==> config.mk <==
export PLATFORM = ihp-sg13g2
export DESIGN_NAME = multiport_reg_file_flat
export DESIGN_NICKNAME = d
export VERILOG_FILES = /design/src/rtl/multiport_reg_file_pkg.sv /design/src/rtl/multiport_reg_file_if.sv /design/src/rtl/multiport_reg_file_scoreboard.sv /design/src/rtl/multiport_reg_file.sv /design/src/flat_wrapper.sv
export SDC_FILE = /design/constraint.sdc
export NUM_CORES = 2
export LEC_CHECK = 0
export BUFFER_PORTS_ARGS = -buffer_cell sg13g2_buf_2
export CAP_MARGIN = 20
export CORE_UTILIZATION = 45
export CTS_CLUSTER_DIAMETER = 100
export DETAILED_ROUTE_END_ITERATION = 10
export REMOVE_ABC_BUFFERS = 1
export SYNTH_ARGS = -nofsm -noshare
export SYNTH_HDL_FRONTEND = slang
export SYNTH_SLANG_ARGS = --single-unit
==> constraint.sdc <==
create_clock -name Clk -period 28 [get_ports Clk]
set_input_delay 5.6 -clock Clk [delete_from_list [all_inputs] [get_ports Clk]]
set_output_delay 5.6 -clock Clk [all_outputs]
set_load 0.01 [all_outputs]
==> src/rtl/multiport_reg_file_pkg.sv <==
// Shared types and defaults for the multiport register file.
// Used by the storage top, its busy scoreboard and the bus interface.
package rf_pkg;

    localparam int RF_DATA_W = 32;
    localparam int RF_ADDR_W = 5;

    typedef logic [RF_DATA_W-1:0] rf_data_t;
    typedef logic [RF_ADDR_W-1:0] rf_addr_t;

    function automatic int rfDepth(input int addrW);
        return 1 << addrW;
    endfunction

endpackage

==> src/rtl/multiport_reg_file_if.sv <==
// Decode/writeback side bus of the register file: read, write and reserve.
// master = issue/writeback logic, slave = register file.
interface multiport_reg_file_if #(
    parameter int DATA_W = 32,
    parameter int ADDR_W = 5,
    parameter int NUM_RD = 2,
    parameter int NUM_WR = 2
);
    logic [NUM_RD*ADDR_W-1:0] RdAddr;
    logic [NUM_RD*DATA_W-1:0] RdData;
    logic [NUM_RD-1:0]        RdBusy;
    logic [NUM_WR-1:0]        WrEn;
    logic [NUM_WR*ADDR_W-1:0] WrAddr;
    logic [NUM_WR*DATA_W-1:0] WrData;
    logic                     ResvEn;
    logic [ADDR_W-1:0]        ResvAddr;
    logic                     WrConflict;

    modport master (
        output RdAddr, WrEn, WrAddr, WrData, ResvEn, ResvAddr,
        input  RdData, RdBusy, WrConflict
    );

    modport slave (
        input  RdAddr, WrEn, WrAddr, WrData, ResvEn, ResvAddr,
        output RdData, RdBusy, WrConflict
    );

endinterface

==> src/rtl/multiport_reg_file_scoreboard.sv <==
// Per-register busy bits: reserve sets, writeback clears, reserve wins a tie.
// Provides the raw busy bit of every read port's addressed register.
module rf_scoreboard
    import rf_pkg::*;
#(
    parameter int ADDR_W   = RF_ADDR_W,
    parameter int NUM_RD   = 2,
    parameter int NUM_WR   = 2,
    parameter int ZERO_REG = 1
) (
    input  logic                     Clk,
    input  logic                     Rst,
    input  logic [NUM_WR-1:0]        clrEn,
    input  logic [NUM_WR*ADDR_W-1:0] clrAddr,
    input  logic                     resvEn,
    input  logic [ADDR_W-1:0]        resvAddr,
    input  logic [NUM_RD*ADDR_W-1:0] rdAddr,
    output logic [NUM_RD-1:0]        rdBusy
);

    localparam int DEPTH = rfDepth(ADDR_W);

    logic [DEPTH-1:0] busy;
    logic             resvEff;

    // Reserving the hardwired zero register has no effect.
    always_comb begin
        resvEff = resvEn && !(ZERO_REG != 0 && resvAddr == '0);
    end

    // Clears first, then the reserve, so a new producer supersedes the old one.
    always_ff @(posedge Clk or posedge Rst) begin
        if (Rst) begin
            busy <= '0;
        end else begin
            for (int w = 0; w < NUM_WR; w++) begin
                if (clrEn[w]) begin
                    busy[clrAddr[w*ADDR_W +: ADDR_W]] <= 1'b0;
                end
            end
            if (resvEff) begin
                busy[resvAddr] <= 1'b1;
            end
        end
    end

    // Busy lookup for each read port.
    always_comb begin
        rdBusy = '0;
        for (int p = 0; p < NUM_RD; p++) begin
            rdBusy[p] = busy[rdAddr[p*ADDR_W +: ADDR_W]];
        end
    end

endmodule

==> src/rtl/multiport_reg_file.sv <==
// Multiport register file with busy scoreboard and write-conflict flag.
// Optional RF_BYPASS_EN forwards same-cycle write data to the read ports.
module multiport_reg_file
    import rf_pkg::*;
#(
    parameter int DATA_W   = RF_DATA_W,
    parameter int ADDR_W   = RF_ADDR_W,
    parameter int NUM_RD   = 2,
    parameter int NUM_WR   = 2,
    parameter int ZERO_REG = 1
) (
    input logic Clk,
    input logic Rst,
    multiport_reg_file_if.slave Bus
);

    localparam int DEPTH = rfDepth(ADDR_W);

    if (NUM_RD < 1 || NUM_RD > 4) begin : gBadRd
        $error("NUM_RD must be 1..4");
    end
    if (NUM_WR < 1 || NUM_WR > 2) begin : gBadWr
        $error("NUM_WR must be 1..2");
    end
    if (ZERO_REG != 0 && ZERO_REG != 1) begin : gBadZero
        $error("ZERO_REG must be 0 or 1");
    end

    logic [DATA_W-1:0]        regs [DEPTH];
    logic [NUM_WR-1:0]        wrEff;
    logic                     conflictNow;
    logic                     conflictQ;
    logic [NUM_RD-1:0]        sbBusy;
    logic [NUM_RD*DATA_W-1:0] rdData;
    logic [NUM_RD-1:0]        rdBusy;

    // A write is effective unless it targets the hardwired zero register.
    always_comb begin
        wrEff = '0;
        for (int w = 0; w < NUM_WR; w++) begin
            wrEff[w] = Bus.WrEn[w] && !Rst &&
                !(ZERO_REG != 0 && Bus.WrAddr[w*ADDR_W +: ADDR_W] == '0);
        end
    end

    // Two or more effective writes to one address this cycle.
    always_comb begin
        conflictNow = 1'b0;
        for (int i = 0; i < NUM_WR; i++) begin
            for (int j = i + 1; j < NUM_WR; j++) begin
                if (wrEff[i] && wrEff[j] &&
                    Bus.WrAddr[i*ADDR_W +: ADDR_W] ==
                    Bus.WrAddr[j*ADDR_W +: ADDR_W]) begin
                    conflictNow = 1'b1;
                end
            end
        end
    end

    // Storage; later ports are applied last so the highest index wins.
    always_ff @(posedge Clk or posedge Rst) begin
        if (Rst) begin
            for (int d = 0; d < DEPTH; d++) begin
                regs[d] <= '0;
            end
        end else begin
            for (int w = 0; w < NUM_WR; w++) begin
                if (wrEff[w]) begin
                    regs[Bus.WrAddr[w*ADDR_W +: ADDR_W]] <=
                        Bus.WrData[w*DATA_W +: DATA_W];
                end
            end
        end
    end

    // One-cycle conflict pulse.
    always_ff @(posedge Clk or posedge Rst) begin
        if (Rst) begin
            conflictQ <= 1'b0;
        end else begin
            conflictQ <= conflictNow;
        end
    end

    rf_scoreboard #(
        .ADDR_W   (ADDR_W),
        .NUM_RD   (NUM_RD),
        .NUM_WR   (NUM_WR),
        .ZERO_REG (ZERO_REG)
    ) uScoreboard (
        .Clk      (Clk),
        .Rst      (Rst),
        .clrEn    (wrEff),
        .clrAddr  (Bus.WrAddr),
        .resvEn   (Bus.ResvEn),
        .resvAddr (Bus.ResvAddr),
        .rdAddr   (Bus.RdAddr),
        .rdBusy   (sbBusy)
    );

    // Read muxes with optional forwarding from the write ports.
    always_comb begin
        rdData = '0;
        rdBusy = '0;
        for (int p = 0; p < NUM_RD; p++) begin
            rdData[p*DATA_W +: DATA_W] = regs[Bus.RdAddr[p*ADDR_W +: ADDR_W]];
            rdBusy[p] = sbBusy[p];
`ifdef RF_BYPASS_EN
            for (int w = 0; w < NUM_WR; w++) begin
                if (wrEff[w] && Bus.WrAddr[w*ADDR_W +: ADDR_W] ==
                    Bus.RdAddr[p*ADDR_W +: ADDR_W]) begin
                    rdData[p*DATA_W +: DATA_W] = Bus.WrData[w*DATA_W +: DATA_W];
                    rdBusy[p] = 1'b0;
                end
            end
`else
`endif
            if (ZERO_REG != 0 && Bus.RdAddr[p*ADDR_W +: ADDR_W] == '0) begin
                rdData[p*DATA_W +: DATA_W] = '0;
                rdBusy[p] = 1'b0;
            end
        end
    end

    assign Bus.RdData     = rdData;
    assign Bus.RdBusy     = rdBusy;
    assign Bus.WrConflict = conflictQ;

endmodule

==> src/flat_wrapper.sv <==
// flat-port wrapper written by rule: the top's interface ports become plain ports
module multiport_reg_file_flat import rf_pkg::*;
#(
    parameter int DATA_W   = RF_DATA_W,
    parameter int ADDR_W   = RF_ADDR_W,
    parameter int NUM_RD   = 2,
    parameter int NUM_WR   = 2,
    parameter int ZERO_REG = 1
)
  (Clk, Rst, Bus_RdAddr, Bus_WrEn, Bus_WrAddr, Bus_WrData, Bus_ResvEn, Bus_ResvAddr, Bus_RdData, Bus_RdBusy, Bus_WrConflict);
  multiport_reg_file_if #(.DATA_W(DATA_W), .ADDR_W(ADDR_W), .NUM_RD(NUM_RD), .NUM_WR(NUM_WR)) Bus_i ();
  input logic Clk;
  input logic Rst;
  input wire logic [$bits(Bus_i.RdAddr)-1:0] Bus_RdAddr;
  input wire logic [$bits(Bus_i.WrEn)-1:0] Bus_WrEn;
  input wire logic [$bits(Bus_i.WrAddr)-1:0] Bus_WrAddr;
  input wire logic [$bits(Bus_i.WrData)-1:0] Bus_WrData;
  input wire logic [$bits(Bus_i.ResvEn)-1:0] Bus_ResvEn;
  input wire logic [$bits(Bus_i.ResvAddr)-1:0] Bus_ResvAddr;
  output wire logic [$bits(Bus_i.RdData)-1:0] Bus_RdData;
  output wire logic [$bits(Bus_i.RdBusy)-1:0] Bus_RdBusy;
  output wire logic [$bits(Bus_i.WrConflict)-1:0] Bus_WrConflict;
  assign Bus_i.RdAddr = Bus_RdAddr;
  assign Bus_i.WrEn = Bus_WrEn;
  assign Bus_i.WrAddr = Bus_WrAddr;
  assign Bus_i.WrData = Bus_WrData;
  assign Bus_i.ResvEn = Bus_ResvEn;
  assign Bus_i.ResvAddr = Bus_ResvAddr;
  assign Bus_RdData = Bus_i.RdData;
  assign Bus_RdBusy = Bus_i.RdBusy;
  assign Bus_WrConflict = Bus_i.WrConflict;
  multiport_reg_file #(.DATA_W(DATA_W), .ADDR_W(ADDR_W), .NUM_RD(NUM_RD), .NUM_WR(NUM_WR), .ZERO_REG(ZERO_REG)) u_core (.Clk(Clk), .Rst(Rst), .Bus(Bus_i));
endmodule
==> ihp-sg13g2_excerpts/config.mk <==
# From ihp-sg13g2/config.mk (excerpt)
# The design's config.mk overrides what is set with ?=.
export DONT_USE_CELLS += \
sg13g2_lgcp_1 \
sg13g2_sighold \
sg13g2_slgcp_1 \
sg13g2_dfrbp_2
export MIN_ROUTING_LAYER    ?= Metal2
export MAX_ROUTING_LAYER    ?= Metal5
==> ihp-sg13g2_excerpts/tech.lef <==
# From ihp-sg13g2/lef/sg13g2_tech.lef (excerpt)
LAYER Metal1
  TYPE ROUTING ;
  DIRECTION HORIZONTAL ;
  PITCH 0.42 ;
  WIDTH 0.16 ;
END Metal1
LAYER Metal2
  TYPE ROUTING ;
  DIRECTION VERTICAL ;
  PITCH 0.48 ;
  WIDTH 0.20 ;
END Metal2
LAYER Metal3
  TYPE ROUTING ;
  DIRECTION HORIZONTAL ;
  PITCH 0.42 ;
  WIDTH 0.20 ;
END Metal3
LAYER Metal4
  TYPE ROUTING ;
  DIRECTION VERTICAL ;
  PITCH 0.48 ;
  WIDTH 0.20 ;
END Metal4
LAYER Metal5
  TYPE ROUTING ;
  DIRECTION HORIZONTAL ;
  PITCH 0.42 ;
  WIDTH 0.20 ;
END Metal5
# From ihp-sg13g2/lef/sg13g2_stdcell.lef (excerpt)
SITE CoreSite
  CLASS CORE ;
  SIZE 0.48 BY 3.78 ;
END CoreSite
==> ihp-sg13g2_excerpts/setRC.tcl <==
# From ihp-sg13g2/setRC.tcl (excerpt)
# Resistance in kohm and capacitance in pF, per um of wire. Final timing uses extracted values instead.
set_layer_rc -layer Metal2 -resistance 2.53519E-03 -capacitance 1.69121E-04
set_layer_rc -layer Metal3 -resistance 1.54329E-03 -capacitance 1.82832E-04
set_layer_rc -layer Metal4 -resistance 6.31424E-04 -capacitance 1.66454E-04
set_layer_rc -layer Metal5 -resistance 6.84051E-04 -capacitance 8.57431E-05
set_wire_rc -signal -resistance 2.07259E-03 -capacitance 1.73072E-04
set_wire_rc -clock -resistance 2.48603E-03 -capacitance 1.44812E-04
==> ihp-sg13g2_excerpts/cells.lib <==
/* Excerpt of the cell library that the flow read, with its values unchanged. It holds, for a
   selection of cell families, the type with the most instances after synthesis. Some cells of the
   worst setup path after layout are included. Some of that path's arcs have their delay table, in
   full. The other tables are samples, cut to their first index points. Other cells, attributes and
   tables are omitted. */
/* ihp-sg13g2/lib/sg13g2_stdcell_typ_1p20V_25C.lib */
library (sg13g2_stdcell_typ_1p20V_25C) {
  delay_model : table_lookup;
  capacitive_load_unit (1,pf);
  leakage_power_unit : "1pW";
  time_unit : "1ns";
  voltage_unit : "1V";
  nom_temperature : 25;
  nom_voltage : 1.2;
  operating_conditions (sg13g2_stdcell_typ_1p20V_25C) {
    process : 1;
    temperature : 25;
    voltage : 1.2;
  }
  power_lut_template (POWER_7x7ds1) {
    variable_1 : input_transition_time;
    variable_2 : total_output_net_capacitance;
  }
  lu_table_template (TIMING_DELAY_7x7ds1) {
    variable_1 : input_net_transition;
    variable_2 : total_output_net_capacitance;
  }
  power_lut_template (passive_POWER_7x1ds1) {
    variable_1 : input_transition_time;
  }
  cell (sg13g2_a21oi_1) {
    area : 9.072;
    cell_leakage_power : 114.477;
    pin (Y) {
      direction : "output";
      function : "!((A1*A2)+B1)";
      internal_power () {
        related_pin : "B1";
        rise_power (POWER_7x7ds1) {
          index_1 ("0.0186, 0.0966");
          index_2 ("0.001, 0.0234, 0.039");
          values ( \
            "0.00220478, 0.00264468, 0.0026041", \
            "0.00214634, 0.00240001, 0.00244723" \
          );
        }
      }
    }
    pin (A1) {
      direction : "input";
      capacitance : 0.00301392;
      rise_capacitance : 0.00298592;
      fall_capacitance : 0.00304192;
    }
    pin (A2) {
      direction : "input";
      capacitance : 0.00304949;
      rise_capacitance : 0.00309582;
      fall_capacitance : 0.00300316;
    }
    pin (B1) {
      direction : "input";
      capacitance : 0.00287829;
      rise_capacitance : 0.0029488;
      fall_capacitance : 0.00280779;
    }
  }
  cell (sg13g2_buf_2) {
    area : 9.072;
    pin (X) {
      direction : "output";
      function : "A";
      timing () {
        related_pin : "A";
        timing_sense : positive_unate;
        timing_type : combinational;
        cell_fall (TIMING_DELAY_7x7ds1) {
          index_1 ("0.0186, 0.0966, 0.174, 0.3294, 0.6408, 1.263, 2.5074");
          index_2 ("0.001, 0.0468, 0.078, 0.1296, 0.216, 0.36, 0.6");
          values ( \
            "0.0610477, 0.122568, 0.157706, 0.215185, 0.311077, 0.470558, 0.736255", \
            "0.0973287, 0.160149, 0.195372, 0.252816, 0.348678, 0.508213, 0.773823", \
            "0.121182, 0.185907, 0.221283, 0.278717, 0.374545, 0.533945, 0.799671", \
            "0.154834, 0.224317, 0.259635, 0.317004, 0.4127, 0.572011, 0.837483", \
            "0.200369, 0.278554, 0.314848, 0.371552, 0.466412, 0.625818, 0.890958", \
            "0.25536, 0.348347, 0.386094, 0.442896, 0.537948, 0.696205, 0.961124", \
            "0.323575, 0.436744, 0.478766, 0.539276, 0.635419, 0.794093, 1.05872" \
          );
        }
      }
    }
    pin (A) {
      direction : "input";
      capacitance : 0.00261926;
      rise_capacitance : 0.002663;
      fall_capacitance : 0.00257552;
    }
  }
  cell (sg13g2_dfrbpq_1) {
    area : 48.9888;
    cell_leakage_power : 510.516;
    pin (Q) {
      direction : "output";
      function : "IQ";
    }
    pin (CLK) {
      direction : "input";
      capacitance : 0.00276968;
      rise_capacitance : 0.00296935;
      fall_capacitance : 0.00253673;
      internal_power () {
        rise_power (passive_POWER_7x1ds1) {
          index_1 ("0.0186, 0.0966, 0.174");
          values ( \
            "0.0110468, 0.0106605, 0.0106869" \
          );
        }
      }
    }
    pin (D) {
      direction : "input";
      capacitance : 0.00141962;
      rise_capacitance : 0.00140953;
      fall_capacitance : 0.00142972;
    }
    pin (RESET_B) {
      direction : "input";
      capacitance : 0.00508666;
      rise_capacitance : 0.00509659;
      fall_capacitance : 0.00507838;
    }
    ff (IQ,IQN) {
      clear : "RESET_B'";
      clocked_on : "CLK";
      next_state : "D";
    }
  }
  cell (sg13g2_mux2_1) {
    area : 18.144;
    pin (X) {
      direction : "output";
      function : "(!S*A0)+(S*A1)";
      timing () {
        related_pin : "A0";
        timing_sense : positive_unate;
        timing_type : combinational;
        cell_fall (TIMING_DELAY_7x7ds1) {
          index_1 ("0.0186, 0.0966, 0.174, 0.3294, 0.6408, 1.263, 2.5074");
          index_2 ("0.001, 0.0234, 0.039, 0.0648, 0.108, 0.18, 0.3");
          values ( \
            "0.0971854, 0.171616, 0.209093, 0.267538, 0.363944, 0.523848, 0.790087", \
            "0.128783, 0.204304, 0.241968, 0.300432, 0.396833, 0.557041, 0.823281", \
            "0.152721, 0.23051, 0.268471, 0.327405, 0.423886, 0.583899, 0.850116", \
            "0.188436, 0.271403, 0.310242, 0.369712, 0.466601, 0.626813, 0.893201", \
            "0.238917, 0.332161, 0.371955, 0.432103, 0.529344, 0.689808, 0.956511", \
            "0.307178, 0.415934, 0.45792, 0.520382, 0.617178, 0.778138, 1.04525", \
            "0.401057, 0.532151, 0.580746, 0.646987, 0.747363, 0.908586, 1.17439" \
          );
        }
      }
    }
    pin (A0) {
      direction : "input";
      capacitance : 0.00278055;
      rise_capacitance : 0.00282301;
      fall_capacitance : 0.00273808;
    }
    pin (A1) {
      direction : "input";
      capacitance : 0.00288461;
      rise_capacitance : 0.0029269;
      fall_capacitance : 0.00284232;
    }
    pin (S) {
      direction : "input";
      capacitance : 0.00505031;
      rise_capacitance : 0.00509659;
      fall_capacitance : 0.00500403;
    }
  }
  cell (sg13g2_nand2_1) {
    area : 7.2576;
    cell_leakage_power : 81.2456;
    pin (Y) {
      direction : "output";
      function : "!(A*B)";
    }
    pin (A) {
      direction : "input";
      capacitance : 0.00288593;
      rise_capacitance : 0.00292764;
      fall_capacitance : 0.00284422;
    }
    pin (B) {
      direction : "input";
      capacitance : 0.00297812;
      rise_capacitance : 0.00309603;
      fall_capacitance : 0.0028602;
    }
  }
}
# Use of the excerpt's cells after synthesis
# synth_cell_usage
cell_type,n,area_um2
a21oi_1,1179,10695.9
dfrbpq_1,1024,50164.5
nand2_1,823,5973.0
mux2_1,324,5878.7
buf_2,283,2567.4
other types (34),3784,51876.0
total,7417,127155.5

# Slew, load and delay along the final worst setup path
# Extracted parasitics: loads include the wires, and delays are computed at the effective capacitance, not at the whole load.
# layout_launch
path_type,input port to output port
port_arrival_ns,5.6000
# layout_arcs
cell_type,pins,edges,wire_delay_in_ns,input_slew_ns,load_cap_pF,cell_delay_ns
buf_2,A to X,rise to rise,0.0001,0.0001,0.0522,0.1222
buf_1,A to X,rise to rise,0.0031,0.1131,0.0784,0.3055
buf_1,A to X,rise to rise,0.0009,0.3223,0.0364,0.2370
buf_1,A to X,rise to rise,0.0009,0.1547,0.0742,0.3054
buf_1,A to X,rise to rise,0.0030,0.3057,0.0404,0.2450
buf_1,A to X,rise to rise,0.0005,0.1706,0.0755,0.3137
buf_1,A to X,rise to rise,0.0028,0.3109,0.0930,0.3908
buf_1,A to X,rise to rise,0.0039,0.3816,0.0674,0.3321
buf_1,A to X,rise to rise,0.0013,0.2788,0.0518,0.2712
buf_1,A to X,rise to rise,0.0005,0.2160,0.0607,0.2828
mux4_1,S0 to X,rise to fall,0.0006,0.2514,0.0061,0.2967
mux4_1,A2 to X,fall to fall,0.0001,0.0532,0.0108,0.2194
mux2_1,A0 to X,fall to fall,0.0002,0.0739,0.0121,0.1567
buf_2,A to X,fall to fall,0.0003,0.0631,0.0143,0.0997
# layout_capture
arrival_time_ns,9.1965
required_time_ns,22.4000
setup_slack_ns,13.2035

==> flow_summary_export.csv <==
group,metric,value,unit
worst_setup_path,crit_path_start,"Bus_RdAddr[2]",
floorplanning,core_area,280900,µm²
worst_setup_path,worstRegToRegCells,2,
power_and_ir_drop,power.switching,1.046,mW
worst_setup_path,r2r_end,"u_core.regs[466]$_DFF_PP0_",
clocking,clkSinkCount,1024,
final_layout,finish.utilization,0.4748,
timing,fmax,67.58,MHz
placement,port-buffer-count,160,
clocking,clk_latency,0.43,ns
detailed_routing,ant_nets,0,
floorplanning,rows,140,
job,maxCapViolCount,0,
placement,place_area,125200,µm²
floorplanning,start_util,0.4526,
power_and_ir_drop,p_int,3.754,mW
timing,clock_skew,0,ns
worst_setup_path,r2r_start,"u_core.regs[466]$_DFF_PP0_",
floorplanning,die_height,566.6,µm
detailed_routing,drt_iter0_drc,6148,
worst_setup_path,cp.arrival,9.20,ns
run_status,status,"finished, violations left",
worst_setup_path,cp-end-kind,"output port",
run_status,failed_checks,"fanout limit",
detailed_routing,vias_per_cell,7.925,
detailed_routing,routed_wirelength,395300,µm
worst_setup_path,r2r_slack,27.34,ns
clocking,cts_setup_buffers,0,
timing,drv_fanout,2,
global_route,grt_pass1_wl,548900,µm
placement,dpl.hpwl,304900,µm
clocking,ctsResizeCount,0,
power_and_ir_drop,swShare,0.2175,
final_layout,fin_area,133400,µm²
logic_synthesis,synth_top_cell_area_share,0.3945,
timing,relSlewSlack,0.4892,
global_route,antenna_found_initial,4,
global_route,grt_use_total,0.1538,
logic_synthesis,yosysWarnings,1,
floorplanning,die_w,566.6,µm
timing,worst_pin_slew,1.281,ns
logic_synthesis,synth_top_area_cell,"dfrbpq_1",
logic_synthesis,synth_area_leaders,"dfrbpq_1 39%, mux4_1 13%, a21oi_1 8.4%, o21ai_1 5.8%, nand2_1 4.7%",
global_route,grt_max_degree,17,
worst_setup_path,startpoint_type,"input pin",
final_layout,drive_above_1_share,0.05653,
clocking,h-tree-depth,5,
detailed_routing,num_vias,64074,
logic_synthesis,synth_common_cells,"1,179 x a21oi_1, 1,024 x dfrbpq_1, 823 x nand2_1, 817 x o21ai_1, 581 x and2_1",
timing,report.final.hold_viol_count,0,
clocking,clkTransAtPathRegs,0.03,ns
timing,finalCritPeriodShare,0.5284,
detailed_routing,dr_wl_metal3,183500,µm
clocking,cts_hold_buf,0,
power_and_ir_drop,power.share.clock,0.300,
logic_synthesis,ys_seq_area_frac,0.3945,
clocking,cts_tree,"built",
placement,place_congestion,0.5405,
logic_synthesis,synth_ff_type,"dfrbpq_1",
floorplanning,tap_cells,0,
timing,period_minus_slack,14.80,ns
power_and_ir_drop,p_comb_frac,0.157,
global_route,grt_pass1_vias,59719,
clocking,clock-root-buffer,"buf_16",
logic_synthesis,synthDistinctLibCells,39,
timing,finalMaxSlewViolations,0,
logic_synthesis,netlist_area,127200,µm²
logic_synthesis,synthMostInstantiatedCell,"a21oi_1",
power_and_ir_drop,vdd_drop_max,0.001786,V
power_and_ir_drop,power_density,36.07,nW/µm²
clocking,numCtsBuffers,178,
timing,setup_viol,0,
logic_synthesis,syn_area_per_cell,17.14,µm²
power_and_ir_drop,pwr-share-seq,0.543,
floorplanning,io_pins,161,
worst_setup_path,crit_path_end,"Bus_RdData[28]",
detailed_routing,drt_pre_antenna_iters,5,
final_layout,nNetsFinal,8173,
hold_path,worstHoldPathCells,2,
floorplanning,die_area,321000,µm²
detailed_routing,drt-metal2-wl,174000,µm
final_layout,area_growth,4.891,%
worst_setup_path,cp_max_fo,8,
global_route,grt_overflow,0,
clocking,cts_buffer_depth,4,
power_and_ir_drop,power,4.810,mW
worst_setup_path,critPathKind,"input pin to output port",
timing,rsz0062_at_grt,"no",
detailed_routing,avgRoutedWirePerCell,48.90,µm
hold_path,min_path_type,"flip-flop to flip-flop",
logic_synthesis,syn_inst,7417,
detailed_routing,drc,0,
detailed_routing,wl_metal4,36540,µm
worst_setup_path,required,22.40,ns
logic_synthesis,ys_seq_elements,1024,
timing,fin_tns_setup,0,ns
power_and_ir_drop,p_leak,10020,nW
layout make-up:
| cell class | count | area, µm² |
|---|---|---|
| Multi-Input combinational cell | 5353 | 63750 |
| Inverter | 71 | 482.6 |
| Clock buffer | 179 | 8119 |
| Sequential cell | 1024 | 50160 |
| Clock inverter | 6 | 36.29 |
| Timing Repair Buffer | 1451 | 10820 |
| Fill cell | 16103 | 147600 |
| Antenna cell | 1 | 5.443 |
placed cells by master (no fill, tap or decap), types with 51 or more instances in the layout:
| cell | synthesis | final |
|---|---|---|
| buf_16 | 8 | 179 |
| mux4_1 | 442 | 442 |
| nand2b_1 | 76 | 76 |
| inv_1 | 60 | 64 |
| nor2_1 | 289 | 289 |
| nand3_1 | 51 | 51 |
| dfrbpq_1 | 1024 | 1024 |
| o21ai_1 | 817 | 817 |
| a22oi_1 | 130 | 130 |
| a21oi_1 | 1179 | 1179 |
| mux2_1 | 324 | 324 |
| and2_1 | 581 | 581 |
| nor2b_1 | 384 | 384 |
| buf_2 | 283 | 161 |
| a221oi_1 | 58 | 58 |
| buf_1 | 251 | 1290 |
| nand2_1 | 823 | 823 |
per-stage QoR:
stage,worst slack (ns),instances,hold WS (ns)
finish,13.20,8085,0.3162
global route,13.02,8084,0.3222
CTS,13.20,8084,0.3085
detailed placement,13.20,7899,0.3004
global placement,13.29,7899,0.2968
floorplan,-2.173,6448,0.2763
power groups by stage:
stage	Clock, mW	Combinational (mW)	Sequential, mW
2_1_floorplan	0	0.522	2.67
3_3_place_gp	0	0.720	2.61
3_5_place_dp	0	0.739	2.61
4_1_cts	1.41	0.744	2.60
5_1_grt	1.47	0.814	2.63
6_report	1.44	0.757	2.61
layer usage:
layer,up-vias,GRT usage,part of all wire
Metal1,28622,-,-
Metal2,31222,0.3496,0.44
Metal3,4122,0.2584,0.46
Metal4,108,0.01441,0.092
Metal5,-,0.0007169,0.0033
critical path, cell delays in order:
cell	delay (ns)
buf_2	0.12
buf_1	0.31
buf_1	0.24
buf_1	0.31
buf_1	0.25
buf_1	0.31
buf_1	0.39
buf_1	0.33
buf_1	0.27
buf_1	0.28
mux4_1	0.30
mux4_1	0.22
mux2_1	0.16
buf_2	0.10
logic make-up (layout without fill, tap and decap cells):
kind of cell / count (synthesis) / after routing / share of synthesized area
AO/OA/AOI/OAI: 2225 / 2225 / 0.1648
XOR/XNOR: 4 / 4 / 0.0004566
buffers and inverters: 1040 / 1707 / 0.1042
flip-flops: 1024 / 1024 / 0.3945
multiplexers: 766 / 766 / 0.1787
other: 0 / 1 / 0
AND/OR/NAND/NOR: 2358 / 2358 / 0.1574
how the worst min path moves through the flow:
stage	startpoint	to	slack, ns
2_1_floorplan	u_core.uScoreboard.busy[24]$_DFF_PP0_	u_core.uScoreboard.busy[24]$_DFF_PP0_	0.28
3_3_place_gp	u_core.uScoreboard.busy[2]$_DFF_PP0_	u_core.uScoreboard.busy[2]$_DFF_PP0_	0.30
3_5_place_dp	u_core.uScoreboard.busy[2]$_DFF_PP0_	u_core.uScoreboard.busy[2]$_DFF_PP0_	0.30
4_1_cts	u_core.uScoreboard.busy[2]$_DFF_PP0_	u_core.uScoreboard.busy[2]$_DFF_PP0_	0.31
5_1_grt	u_core.uScoreboard.busy[19]$_DFF_PP0_	u_core.uScoreboard.busy[19]$_DFF_PP0_	0.32
6_report	u_core.uScoreboard.busy[2]$_DFF_PP0_	u_core.uScoreboard.busy[2]$_DFF_PP0_	0.32
flip-flops by register name (all words and copies together) (netlist names):
signal and flops:
u_core.regs 992, u_core.uScoreboard.busy 31, u_core.Bus.WrConflict 1
No activity file was read; power rests on OpenSTA's default activity.
